<file path="src/rtl/dp_pkg.sv">
// Shared constants, FSM encoding and total-count check for the dot-product operand streamer.
package dp_pkg;

   localparam int ELEMENT_WIDTH = 32;
   localparam int NO_OF_UNITS   = 8;
   localparam int PKG_W         = ELEMENT_WIDTH * NO_OF_UNITS;

   typedef enum logic [2:0] {
      IDLE,
      CHECK,
      CLEAR,
      PREFETCH,
      STREAM,
      WAIT_RES,
      DONE
   } state_t;

   // A run is only meaningful for a non-empty product made of whole packages.
   function automatic logic total_ok(input logic [31:0] total, input int units);
      return (total != 32'd0) && ((total % 32'(units)) == 32'd0);
   endfunction

endpackage

</file>
<file path="src/rtl/package_pacer.sv">
// Paces operand packages: counts hold cycles of the current package and tracks its index.
// The advance/last_package strobes are also used by the downstream result collector.
module package_pacer #(
   parameter int HOLD_CYCLES = 2
) (
   input  logic        clk,
   input  logic        reset,
   input  logic        enable,
   input  logic [31:0] package_count,
   output logic        first,
   output logic        fetch,
   output logic        advance,
   output logic        last_package,
   output logic [31:0] index
);

   localparam int HW = (HOLD_CYCLES > 1) ? $clog2(HOLD_CYCLES) : 1;

   logic [HW-1:0] hold_cnt;

   always_ff @(posedge clk) begin
      if (reset || !enable) begin
         hold_cnt <= '0;
         index    <= '0;
      end else if (advance) begin
         hold_cnt <= '0;
         index    <= index + 32'd1;
      end else begin
         hold_cnt <= hold_cnt + 1'b1;
      end
   end

   assign advance      = enable && (hold_cnt == HW'(HOLD_CYCLES - 1));
   assign last_package = (index == package_count - 32'd1);
   assign first        = enable && (hold_cnt == '0) && (index == 32'd0);
   // Two cycles before the boundary: RAM latency plus the capture register.
   assign fetch        = enable && (hold_cnt == HW'(HOLD_CYCLES - 2)) && !last_package;

endmodule

</file>
<file path="src/rtl/dot_operand_streamer.sv">
// Streams one matrix row and the operand vector, package by package, into the float
// dot-product engine, then returns the engine's scalar result with done/error.
module dot_operand_streamer #(
   parameter int ELEMENT_WIDTH = dp_pkg::ELEMENT_WIDTH,
   parameter int NO_OF_UNITS   = dp_pkg::NO_OF_UNITS,
   parameter int ADDR_W        = 10,
   parameter int HOLD_CYCLES   = 2,
   parameter int TIMEOUT       = 1024
) (
   input  logic                                   clk,
   input  logic                                   reset,
   input  logic                                   start,
   input  logic [ADDR_W-1:0]                      row_base,
   input  logic [ADDR_W-1:0]                      vec_base,
   input  logic [31:0]                            total,
   output logic                                   busy,
   output logic                                   done,
   output logic                                   error,
   output logic [ELEMENT_WIDTH-1:0]               result,
   output logic                                   row_rd_en,
   output logic                                   vec_rd_en,
   output logic [ADDR_W-1:0]                      row_rd_addr,
   output logic [ADDR_W-1:0]                      vec_rd_addr,
   input  logic [ELEMENT_WIDTH*NO_OF_UNITS-1:0]   row_rd_data,
   input  logic [ELEMENT_WIDTH*NO_OF_UNITS-1:0]   vec_rd_data,
   output logic                                   dp_reset,
   output logic                                   dp_read_now,
   output logic [ELEMENT_WIDTH*NO_OF_UNITS-1:0]   dp_first_row,
   output logic [ELEMENT_WIDTH*NO_OF_UNITS-1:0]   dp_second_row,
   output logic [31:0]                            dp_total,
   input  logic [ELEMENT_WIDTH-1:0]               dp_result,
   input  logic                                   dp_finish
);

   import dp_pkg::*;

   localparam int PW        = ELEMENT_WIDTH * NO_OF_UNITS;
   localparam int LOG_UNITS = $clog2(NO_OF_UNITS);
   localparam int WCW       = $clog2(TIMEOUT + 1);

   state_t            state;
   state_t            state_nxt;
   logic              step;
   logic [WCW-1:0]    wait_cnt;
   logic              timed_out;
   logic [ADDR_W-1:0] row_base_q;
   logic [ADDR_W-1:0] vec_base_q;
   logic [ADDR_W-1:0] row_addr_last;
   logic [ADDR_W-1:0] vec_addr_last;
   logic [ADDR_W-1:0] word_off;
   logic [31:0]       total_q;
   logic              rd_en;
   logic              fetch_vld_p1;
   logic              pace_first;
   logic              pace_fetch;
   logic              pace_advance;
   logic              pace_last;
   logic [31:0]       pace_index;

   package_pacer #(
      .HOLD_CYCLES (HOLD_CYCLES)
   ) u_pacer (
      .clk           (clk),
      .reset         (reset),
      .enable        (state == STREAM),
      .package_count (total_q >> LOG_UNITS),
      .first         (pace_first),
      .fetch         (pace_fetch),
      .advance       (pace_advance),
      .last_package  (pace_last),
      .index         (pace_index)
   );

   assign timed_out = (wait_cnt == WCW'(TIMEOUT - 1));

   always_comb begin
      state_nxt   = state;
      busy        = (state != IDLE);
      done        = (state == DONE);
      dp_reset    = (state == CLEAR);
      dp_read_now = pace_first;
      rd_en       = ((state == PREFETCH) && !step) || pace_fetch;
      word_off    = '0;
      if (state == STREAM) begin
         word_off = ADDR_W'(pace_index + 32'd1);
      end
      row_rd_en   = rd_en;
      vec_rd_en   = rd_en;
      row_rd_addr = row_addr_last;
      vec_rd_addr = vec_addr_last;
      if (rd_en) begin
         row_rd_addr = row_base_q + word_off;
         vec_rd_addr = vec_base_q + word_off;
      end

      case (state)
         IDLE:     if (start) state_nxt = CHECK;
         CHECK:    state_nxt = total_ok(total_q, NO_OF_UNITS) ? CLEAR : DONE;
         CLEAR:    if (step) state_nxt = PREFETCH;
         PREFETCH: if (step) state_nxt = STREAM;
         STREAM:   if (pace_advance && pace_last) state_nxt = WAIT_RES;
         WAIT_RES: if (dp_finish || timed_out) state_nxt = DONE;
         DONE:     state_nxt = IDLE;
         default:  state_nxt = IDLE;
      endcase
   end

   always_ff @(posedge clk) begin
      if (reset) begin
         state         <= IDLE;
         step          <= 1'b0;
         wait_cnt      <= '0;
         fetch_vld_p1  <= 1'b0;
         row_base_q    <= '0;
         vec_base_q    <= '0;
         total_q       <= '0;
         dp_total      <= '0;
         error         <= 1'b0;
         result        <= '0;
         row_addr_last <= '0;
         vec_addr_last <= '0;
      end else begin
         state        <= state_nxt;
         // CLEAR and PREFETCH each last exactly two cycles.
         step         <= ((state == CLEAR) || (state == PREFETCH)) ? !step : 1'b0;
         wait_cnt     <= (state == WAIT_RES) ? wait_cnt + 1'b1 : '0;
         fetch_vld_p1 <= rd_en;

         if ((state == IDLE) && start) begin
            row_base_q <= row_base;
            vec_base_q <= vec_base;
            total_q    <= total;
            dp_total   <= total;
            error      <= 1'b0;
         end

         if ((state == CHECK) && !total_ok(total_q, NO_OF_UNITS)) begin
            error  <= 1'b1;
            result <= '0;
         end

         if (state == WAIT_RES) begin
            if (dp_finish) begin
               result <= dp_result;
               error  <= 1'b0;
            end else if (timed_out) begin
               error  <= 1'b1;
            end
         end

         if (rd_en) begin
            row_addr_last <= row_rd_addr;
            vec_addr_last <= vec_rd_addr;
         end
      end
   end

   // p1: RAM data is valid one cycle after the read; capture it only then, at the package boundary.
   always_ff @(posedge clk) begin
      if (reset || (pace_advance && pace_last)) begin
         dp_first_row  <= '0;
         dp_second_row <= '0;
      end else if (fetch_vld_p1) begin
         dp_first_row  <= row_rd_data[PW-1:0];
         dp_second_row <= vec_rd_data[PW-1:0];
      end
   end

endmodule

</file>
<file path="config.mk">
export PLATFORM = asap7
export DESIGN_NAME = dot_operand_streamer
export DESIGN_NICKNAME = d
export VERILOG_FILES = /design/src/rtl/dp_pkg.sv /design/src/rtl/package_pacer.sv /design/src/rtl/dot_operand_streamer.sv
export SDC_FILE = /design/constraint.sdc
export NUM_CORES = 1
export LEC_CHECK = 0
export BUFFER_PORTS_ARGS = -buffer_cell BUFx2_ASAP7_75t_R
export CAP_MARGIN = 20
export CORE_AREA = 1 1 40 40.2
export CORNER = BC
export DETAILED_ROUTE_END_ITERATION = 6
export DIE_AREA = 0 0 41 41.2
export SYNTH_ARGS = -nofsm -noshare
export SYNTH_HDL_FRONTEND = slang
export SYNTH_SLANG_ARGS = --single-unit
</file>
<file path="constraint.sdc">
# times in ps, capacitances in fF
create_clock -name clk -period 437 [get_ports clk]
set_clock_uncertainty 15 [all_clocks]
set_input_delay 87.4 -clock clk [delete_from_list [all_inputs] [get_ports clk]]
set_output_delay 87.4 -clock clk [all_outputs]
set_load 5 [all_outputs]
</file>
* After elaboration in Yosys (flattened, before gate mapping)
Cells that the tools add are included.
** Storage, ports and cells
- Flip-flop bits (word level) :: 666
- Input bits :: 600
- Output and inout bits :: 603
- Logic and storage cells :: 82
** Operators by class
- Add/subtract/negate cells :: 6
- Eq/ne operators :: 13
- Muxes and demuxes :: 18
- Bitwise operators :: 3
- Reductions and logical operators :: 27
** Operators by type and width (count)
- 32-bit 2-to-1 mux :: 3
- 32-bit zero test :: 2
- 32-bit by 1-bit adder with 32-bit output, second input constant :: 1
- 32-bit equality test :: 1
- 32-bit nonzero test :: 1
- 10-bit 2-to-1 mux :: 3
- 29-bit by 1-bit subtractor with 30-bit output, second input constant :: 1
- 10-bit adder :: 2
- 3-bit 2-to-1 mux :: 6
- 3-bit one-hot mux with 6 select lines :: 1
- 11-bit by 1-bit adder with 11-bit output, second input constant :: 1
- 11-bit by 10-bit equality test with 1-bit output, second input constant :: 1
- 3-bit equality test, second input constant :: 3
- 1-bit logical AND :: 9
- 2-bit != test, second input constant :: 4
- 3-bit by 2-bit equality test with 1-bit output, second input constant :: 2
- 2-bit OR reduction :: 3
- 1-bit logical OR :: 5
- 1-bit 2-to-1 mux :: 5
- 5-bit AND reduction :: 1
- 1-bit zero test :: 4
- 3-bit by 1-bit equality test with 1-bit output, second input constant :: 1
- 3-bit zero test :: 1
- 1-bit NOT :: 3
- 3 further kinds :: 3

* Logic depth before layout (Yosys ltp)
Gate-level depths: netlist (run 1).
- Word-level depth :: 8
- Mapped depth :: 16
- Depth with buffers taken out :: 14

* Hierarchy
A second synthesis (run 1) with hierarchy kept.
** Unflattened totals
- Cells, all modules :: 3310
- Area, all modules :: 425.109 µm²
** Modules (own cells, without submodules)
- dot_operand_streamer :: instances 1, cells an instance 2970, area an instance 384.154 µm², sequential area each 184.583 µm²
- package_pacer :: instances 1, cells an instance 340, area an instance 40.955 µm², sequential area each 9.623 µm²

* Worst setup path before layout (run 1)
OpenSTA, ideal clock, no wires.
- Path type :: register to output
- From :: register state[0]
- To :: output vec_rd_addr[9]
- Arrival :: 389.3 ps
- Data required time :: 334.6 ps
- Path slack :: -54.7 ps
- Stages on the path, launching flop included :: 17
- Buffers on the path :: 3
- Cells stage by stage :: DFFHQNx1 > BUFx2 > NAND2x1 > OR2x2 > BUFx2 > BUFx2 > OR3x1 > FAx1 > INVx1 > OR3x1 > OA21x2 > OA211x2 > OR3x1 > AND5x1 > OR5x1 > OAI21x1 > OA21x2
** Between the ends
- Word-level cells in the longest chain between the ends :: 5
- Elaborated cells between the ends (all ways) :: 9
- Those cells by class :: add/sub: 1; eq/ne: 2; mux: 2; reduce/logical: 4
** Ends and longest elaborated chain
- from (decl) :: line dot_operand_streamer.sv:41 : state_t state;
- from (signal assigned) :: line dot_operand_streamer.sv:123 : state <= state_nxt;
- parallel branches: the longest is 4 deep, another holds 10-bit adder
- 10-bit 2-to-1 mux (*) :: line dot_operand_streamer.sv:91 : if (rd_en) begin
- to (decl) :: line dot_operand_streamer.sv:23 : output logic [ADDR_W-1:0] vec_rd_addr,
Every way passes the cells marked *.

* Worst setup path after layout (run 1)
- From :: register u_pacer.index[1]
- To :: output vec_rd_addr[9]
** Between the ends
- Word-level cells in the longest chain between the ends :: 5
- Elaborated cells between the ends (all ways) :: 8
- Those cells by class :: add/sub: 2; eq/ne: 1; mux: 2; reduce/logical: 3
** Ends and longest elaborated chain
- from (decl) :: line package_pacer.sv:14 : output logic [31:0] index
- from (signal assigned) :: line package_pacer.sv:27 : index <= index + 32'd1;
- parallel branches: the longest is 4 deep, another holds 32-bit by 1-bit adder with 32-bit output
- 10-bit 2-to-1 mux (*) :: line dot_operand_streamer.sv:91
Marks and branches as above.

==> results of run 1 <==
[power groups by stage]
stage / registers (mW) / logic (mW) / clock network [mW]
CTS: 3.70 / 4.56 / 1.87
global placement: 3.77 / 4.39 / 0
detailed placement: 3.78 / 4.40 / 0
floorplan: 3.74 / 3.25 / 0
global route: 3.72 / 4.78 / 1.93
finish: 3.70 / 4.60 / 1.84
[per-layer routing]
layer,track usage (%),routed length (um)
M3,16.76,5758
M4,8.565,2746
M2,18.48,4693
M5,7.450,1879
M6,0,8
M7,0,7
[per-stage QoR]
step	setup TNS (ps)	cell area, sq um	worst slack [ps]	hold slack [ps]	std cells
CTS	-1746	542.0	-89.92	0.06516	4853
global route	-1717	544.7	-93.02	1.391	4867
floorplan	-32.42	423.5	-13.89	28.55	3284
finish	-1415	544.7	-75.61	9.694	4867
detailed placement	-139.5	518.5	-13.17	29.81	4752
global placement	-136.1	518.5	-13.03	29.45	4752
[final timing paths]
| check | to | cells past startpoint | slack [ps] | start |
|---|---|---|---|---|
| worst max-delay path | vec_rd_addr[9] | 14 | -76 | u_pacer.index[1] |
| worst min-delay path | dp_second_row[87] | 2 | 10 | vec_rd_data[87] |
| worst max register to register | u_pacer.index[31] | 11 | 10 | u_pacer.index[2] |
| worst min register to register | result[15] | 2 | 30 | result[15] |
[state kept, by name, summed over array words and instances, names as in the netlist, 11 cells and up]
| register | cells |
|---|---|
| total_q | 32 |
| u_pacer.index | 32 |
| wait_cnt | 11 |
| result | 32 |
| dp_first_row | 256 |
| dp_second_row | 256 |
[area by class of cell]
class / instances / area, sq um
Clock buffer: 55 / 14.17
Clock inverter: 13 / 3.266
Fill cell: 7228 / 969.1
Inverter: 613 / 26.86
Multi-Input combinational cell: 1761 / 186.5
Sequential cell: 666 / 194.2
Tap cell: 361 / 10.53
Timing Repair Buffer: 1398 / 109.1
[cells by family after synthesis]
| group | synth area share (%) |
|---|---|
| flip-flops | 45.96 |
| AND/OR/NAND/NOR | 19.19 |
| XOR/XNOR | 2.884 |
| AO/OA/AOI/OAI | 20.81 |
| adder cells (fa/ha/maj) | 0.5693 |
| buffers and inverters | 10.58 |
[layout by cell type (no fill, tap or decap), drive strengths merged, types with 51 or more instances in the layout]
cell type	synthesis	routed
INV	613	618
AND2	51	51
OA211	583	583
OR3	66	66
DFFHQN	666	666
BUF	244	1453
AO21	63	63
AND3	59	59
NAND2	604	604
AOI21	51	51
[repair_timing]
action	CTS	global route
pin swaps	21	33
hold buffers	20	0
setup buffers	11	13
resized for setup	90	21
cloned	2	1
endpoints found under the hold margin	20	0
endpoints found under the setup margin	22	106
==> reports/metrics.yaml, run 1 <==
placement:
  routabilityCongestion: 0.6387
  portBuffers: 1202
  dpl.hpwl_mm: 12.49
setup_path:
  crit_arrival_ps: 410
  endpoint_kind: "output pin"
  path_delay_family: "simple AND/OR/NAND/NOR gates"
  worstPathRequired_ps: 335
  cp_common_cell: "OA21x2"
  cp_max_fo: 8
  worst_setup_path_start_kind: "register"
  cpMaxStageDelayCell: "DFFHQNx1"
  max_stage_delay_ps: 40
  path_cells: "BUFx3 > OA21x2 > OR3x2 > FAx1 > INVx1 > OR3x1 > OA21x2 > OA211x2 > OR3x1 > AND5x1 > OR5x1 > OAI21x1 > OA21x2 > BUFx6f"
  worstSetupPathType: "register to output pin"
  cp_num_buf_inv: 3
pwr:
  pwr-share-comb_pct: 45.4
  p_int_mw: 6.333
  power.switching_mw: 3.804
  netSwitchingFraction_pct: 37.52
  ir_drop_mv: 5.629
  clock_power_share_pct: 18.1
  p_leak_nw: 357.8
  seqPwrFrac_pct: 36.5
  power_density_nw_per_um2: 18610
  finalPower_mw: 10.14
timing:
  final_max_slew_viol_count: 0
  period_share_pct: 117.3
  relSlewSlack_pct: 19.31
  hold_viol_final: 0
  clock.fmax_mhz: 1951
  worst_pin_slew_ps: 258.2
  period_needed_ps: 512.6
  finalWorstSetupSlack_ps: -75.61
  setup-violations-final: 22
  rsz0062_at_grt: "yes"
yosys:
  synth_area_sq_um: 422.6
  netlist.area_leader.share_pct: 45.96
  yosys_warnings: 1
  synth_top_cell_by_area: "DFFHQNx1"
  syn-instance-count: 3284
  syn_avg_cell_area_sq_um: 0.1287
  seq_area_frac_synth_pct: 45.96
  synthFlopType: "DFFHQNx1"
  synth.area.top_cells: "DFFHQNx1, OA211x2, NAND2x1"
  yosysUniqueCellTypes: 35
  post-synth-top-count-cell: "DFFHQNx1"
  synth_seq_cells: 666
  netlist_top_cells_count: "DFFHQNx1, INVx1, NAND2x1, OA211x2, BUFx2"
  synthArstFlopShare_pct: 0
  syn_nets: 3890
floorplan:
  coreArea_sq_um: 1514
  start_util_pct: 27.92
  die_x_um: 41
  dieArea_sq_um: 1689
  fp.dieH_um: 41.20
  core.rowCount: 144
  pin_count: 1203
min_path:
  hp-class: "input pin to register"
finish:
  drive_gt1_share_pct: 50.58
  fin_util_pct: 35.98
  syn2layout_area_growth_pct: 28.89
  diodes: 0
  nets: 5085
global_route:
  grt_max_degree: 105
  grt_pass1_vias: 30620
  overflow: 0
  grt_pass1_wl_mm: 20.56
  track_usage_pct: 10.17
run_status:
  failed_checks: "setup timing"
  status: "finished, violations left"
drt:
  ant_nets: 0
  drc: 0
  via_per_inst: 6.982
  first_iter_violations: 904
  vias: 33980
  wl_per_cell_um: 3.101
  firstDrtPassIters: 6
  wirelength_mm: 15.09
clocking:
  clk_pin_slew_worst_paths_ps: 19
  htreeDepth: 2
  clock-sinks: 666
  cts_buffers: 39
  max-clock-path-buffers: 3
  cts_tree: "done"
  clk_latency_ps: 79
  cts-root-buf: "BUFx8"
job:
  max-cap-violations: 0
No activity file was read; power rests on OpenSTA's default activity.
==> run 2, diff against run 1 <==
- ABC_AREA: default -> 1
- CORE_AREA: 1 1 40 40.2 -> 1 1 39.9 40.1
- DIE_AREA: 0 0 41 41.2 -> 0 0 40.9 41.1
- MAX_ROUTING_LAYER: default -> M5
==> run 2 against run 1 <==
Net effect: the flow still finishes with violations (setup timing); register-to-register slack improved by 17 ps; fmax grew 1.6%; via count increased by 7.9%; flip-flop and latch count stayed put; critical path depth is 3 higher; non-clock buffer count increased by 388; die area shrank 0.49%; count of clock-buffer cells in the layout grew 2; area after synthesis up 12%; global-route usage up 4.1 points; first-iteration DRC count shrank 35%; critical path type unchanged.
==> reports/metrics.yaml, run 2 <==
finish:
  seq_area_sq_um: 194.4  # about the same
  drive_gt1_share_pct: 42.15  # -8.4 points
  reg_top3: "dp_first_row x256, dp_second_row x256"
  instances_no_fill: 5448  # +12%
  nets: 5664  # +11%
  final_cell_area_sq_um: 612.5  # +12%
  final_common_cell: "BUFx2"
  fin_util_pct: 40.57  # +4.6 points
  nFillCells: 7306  # +1.1%
  diodes: 0  # unchanged
  syn2layout_area_growth_pct: 29.12
  final_cell_mix: "BUFx2, INVx1, DFFHQNx1"
  multi_input_area_sq_um: 222.7  # +19%
drt:
  first_iter_violations: 587  # -35%
  firstDrtPassIters: 6  # unchanged
  ant_nets: 0  # unchanged
  via_per_inst: 6.732  # -3.6%
  wirelength_mm: 15.97  # +5.8%
  drc: 0  # unchanged
  vias: 36680  # +7.9%
  wl_per_cell_um: 2.931  # -5.5%
setup_path:
  cp_max_fo: 9  # +1
  endpoint_kind: "output pin"
  r2r_cells: 16  # +5
  path_cells: "NAND2x2 > NOR2x2 > NAND2x2 > NOR2x1 > NAND2x2 > NOR2x2 > XOR2x2 > NOR2x1 > NAND2x1 > NOR2x1 > NAND3x1 > AOI21x1 > BUFx6f > BUFx12f > OR2x2 > NAND2x1 > BUFx3"
  worstPathRequired_ps: 335  # about the same
  worst_setup_path_start_kind: "register"
  path_delay_family: "simple AND/OR/NAND/NOR gates"
  max_stage_delay_ps: 52  # +11 ps
  worstSetupPathType: "register to output pin"
  crit_arrival_ps: 402  # -8 ps
  cp_num_buf_inv: 3  # unchanged
  reg2reg_slack_ps: 27  # +17 ps
  path_depth: 17  # +3
  cpMaxStageDelayCell: "DFFHQNx2"
yosys:
  synth_area_sq_um: 474.3  # +12%
  synth.area.top_cells: "DFFHQNx1, AOI211x1, NOR2x1"
  post-synth-top-count-cell: "INVx1"
  netlist_top_cells_count: "INVx1, DFFHQNx1, NOR2x1, AOI211x1, NAND2x1"
  syn-instance-count: 3462  # +5.4%
  seq_area_frac_synth_pct: 40.94  # -5.0 points
  yosysUniqueCellTypes: 38  # +8.6%
  synth_seq_cells: 666  # unchanged
  synth_top_cell_by_area: "DFFHQNx1"
  syn_nets: 4068  # +4.6%
  synthFlopType: "DFFHQNx1"
  netlist.area_leader.share_pct: 40.94  # -5.0 points
  syn_avg_cell_area_sq_um: 0.1370  # +6.5%
  yosys_warnings: 1  # unchanged
  synthArstFlopShare_pct: 0  # unchanged
run_status:
  failed_checks: "setup timing"
  status: "finished, violations left"
pwr:
  ir_drop_mv: 4.183  # -26%
  p_leak_nw: 341.8  # -4.5%
  power_density_nw_per_um2: 15810  # -15%
min_path:
  hp-class: "input pin to register"
  min_path_cells: 3  # +1
floorplan:
  pin_count: 1203  # unchanged
  start_util_pct: 31.42  # +3.5 points
  core.rowCount: 144  # unchanged
  fp.dieH_um: 41.10  # -0.24%
  dieArea_sq_um: 1681  # -0.49%
  die_x_um: 40.90  # -0.24%
  coreArea_sq_um: 1510  # -0.28%
timing:
  final_max_slew_viol_count: 0  # unchanged
  relSlewSlack_pct: 43.49  # +24 points
  finalWorstSetupSlack_ps: -67.77  # +7.843 ps
  hold-worst-slack_ps: 9.805  # +0.1119 ps
  hold_viol_final: 0  # unchanged
  rsz0062_at_grt: "yes"
  period_needed_ps: 504.8  # -7.843 ps
  clock.fmax_mhz: 1981  # +1.6%
  setup-tns-final_ps: -1334  # +81.03 ps
  worst_pin_slew_ps: 180.8  # -77.38 ps
  period_share_pct: 115.5  # -1.8 points
  setup-violations-final: 22  # unchanged
placement:
  dpl_cell_area_sq_um: 555.9  # +7.2%
  routabilityCongestion: 0.6899  # +8.0%
  portBuffers: 1202  # unchanged
  dpl.hpwl_mm: 12.96  # +3.8%
  dp.cells: 4891  # +2.9%
clocking:
  max-clock-path-buffers: 3  # unchanged
  clk_latency_ps: 78  # about the same
  clk_pin_slew_worst_paths_ps: 16  # -3 ps
  htreeDepth: 2  # unchanged
  cts_tree: "done"
  cts-root-buf: "BUFx8"
  clock-sinks: 666  # unchanged
  cts_buffers: 39  # unchanged
global_route:
  grt_max_degree: 64  # -39%
  overflow: 0  # unchanged
  grt_pass1_wl_mm: 22.37  # +8.8%
  track_usage_pct: 14.24  # +4.1 points
  grt_pass1_vias: 33600  # +9.7%
job:
  max-cap-violations: 0  # unchanged
run 2: cell types whose count changed in the layout (fill, tap and decap cells not counted), sizes merged, moves of 19 or more:
cell	previous run	this run
AND3	59	80
AND4	31	11
AOI211	6	513
BUF	1453	1843
INV	618	724
NAND2	604	223
NAND3	3	23
NOR2	18	610
OA211	583	58
OR2	31	7
OR3	66	1
XNOR2	37	18
run 2: cell families (layout without fill, tap and decap cells):
group,after synthesis,in the layout,share of synthesized area (%)
DFF,666,666,40.94
buffers and inverters,947,2572,12.41
xor gates and xnor gates,71,71,2.407
adders and majority gates,9,9,0.3412
and+or+nand+nor,1034,1034,19.92
AOI/OAI and AO/OA,735,735,23.98
run 2: area by class of cell:
type                    count  share of cell area, %
clock inverters            13                 0.4285
flip-flops and latches    666                  31.74
repair buffers           1786                  22.16
clock buffers              57                  2.445
well taps                 361                  1.719
multi-input cells        1849                  36.36
inverters                 716                  5.139
run 2: path summary, 6_finish.rpt:
| kind | startpoint | end |
|---|---|---|
| max reg2reg | total_q[6] | dp_first_row[72] |
| min | vec_rd_data[12] | dp_second_row[12] |
| min reg2reg | dp_first_row[214] | dp_first_row[214] |
| max | total_q[6] | vec_rd_addr[3] |
run 2: per-stage QoR:
| step | worst slack, ps | total power, mW |
|---|---|---|
| CTS | -85.04 | 9.643 |
| finish | -67.77 | 9.681 |
| detailed placement | -7.903 | 7.596 |
| global placement | -4.995 | 7.599 |
| floorplan | 1.342 | 6.576 |
| global route | -88.13 | 9.968 |
run 2: power breakdown:
group,switching (mW),internal [mW]
combinational,2.57,1.61
clock,0.905,0.987
sequential,0.390,3.21
total,3.87,5.81
run 2: what timing repair did:
| action | CTS | global route |
|---|---|---|
| cloned | 1 | 1 |
| resized for setup | 39 | 37 |
| hold buffers | 434 | 0 |
| pin swaps | 17 | 30 |
| endpoints found under the setup margin | 22 | 22 |
| hold endpoints to repair | 434 | 0 |
| setup buffers | 26 | 25 |
run 2: worst min-delay path: stages:
cell and delay (ps):
BUFx2 11, NOR2x1 6, AOI211x1 7
run 2: per-layer routing:
layer | routed length [um] | vias to the layer above | track usage (%)
M2 | 5771 | 19320 | 23.50
M1 | - | 14120 | -
M4 | 2110 | 847 | 5.745
M6 | 0 | 0 | -
M7 | 0 | - | -
M5 | 1267 | 0 | 4.987
M3 | 6819 | 2392 | 19.94
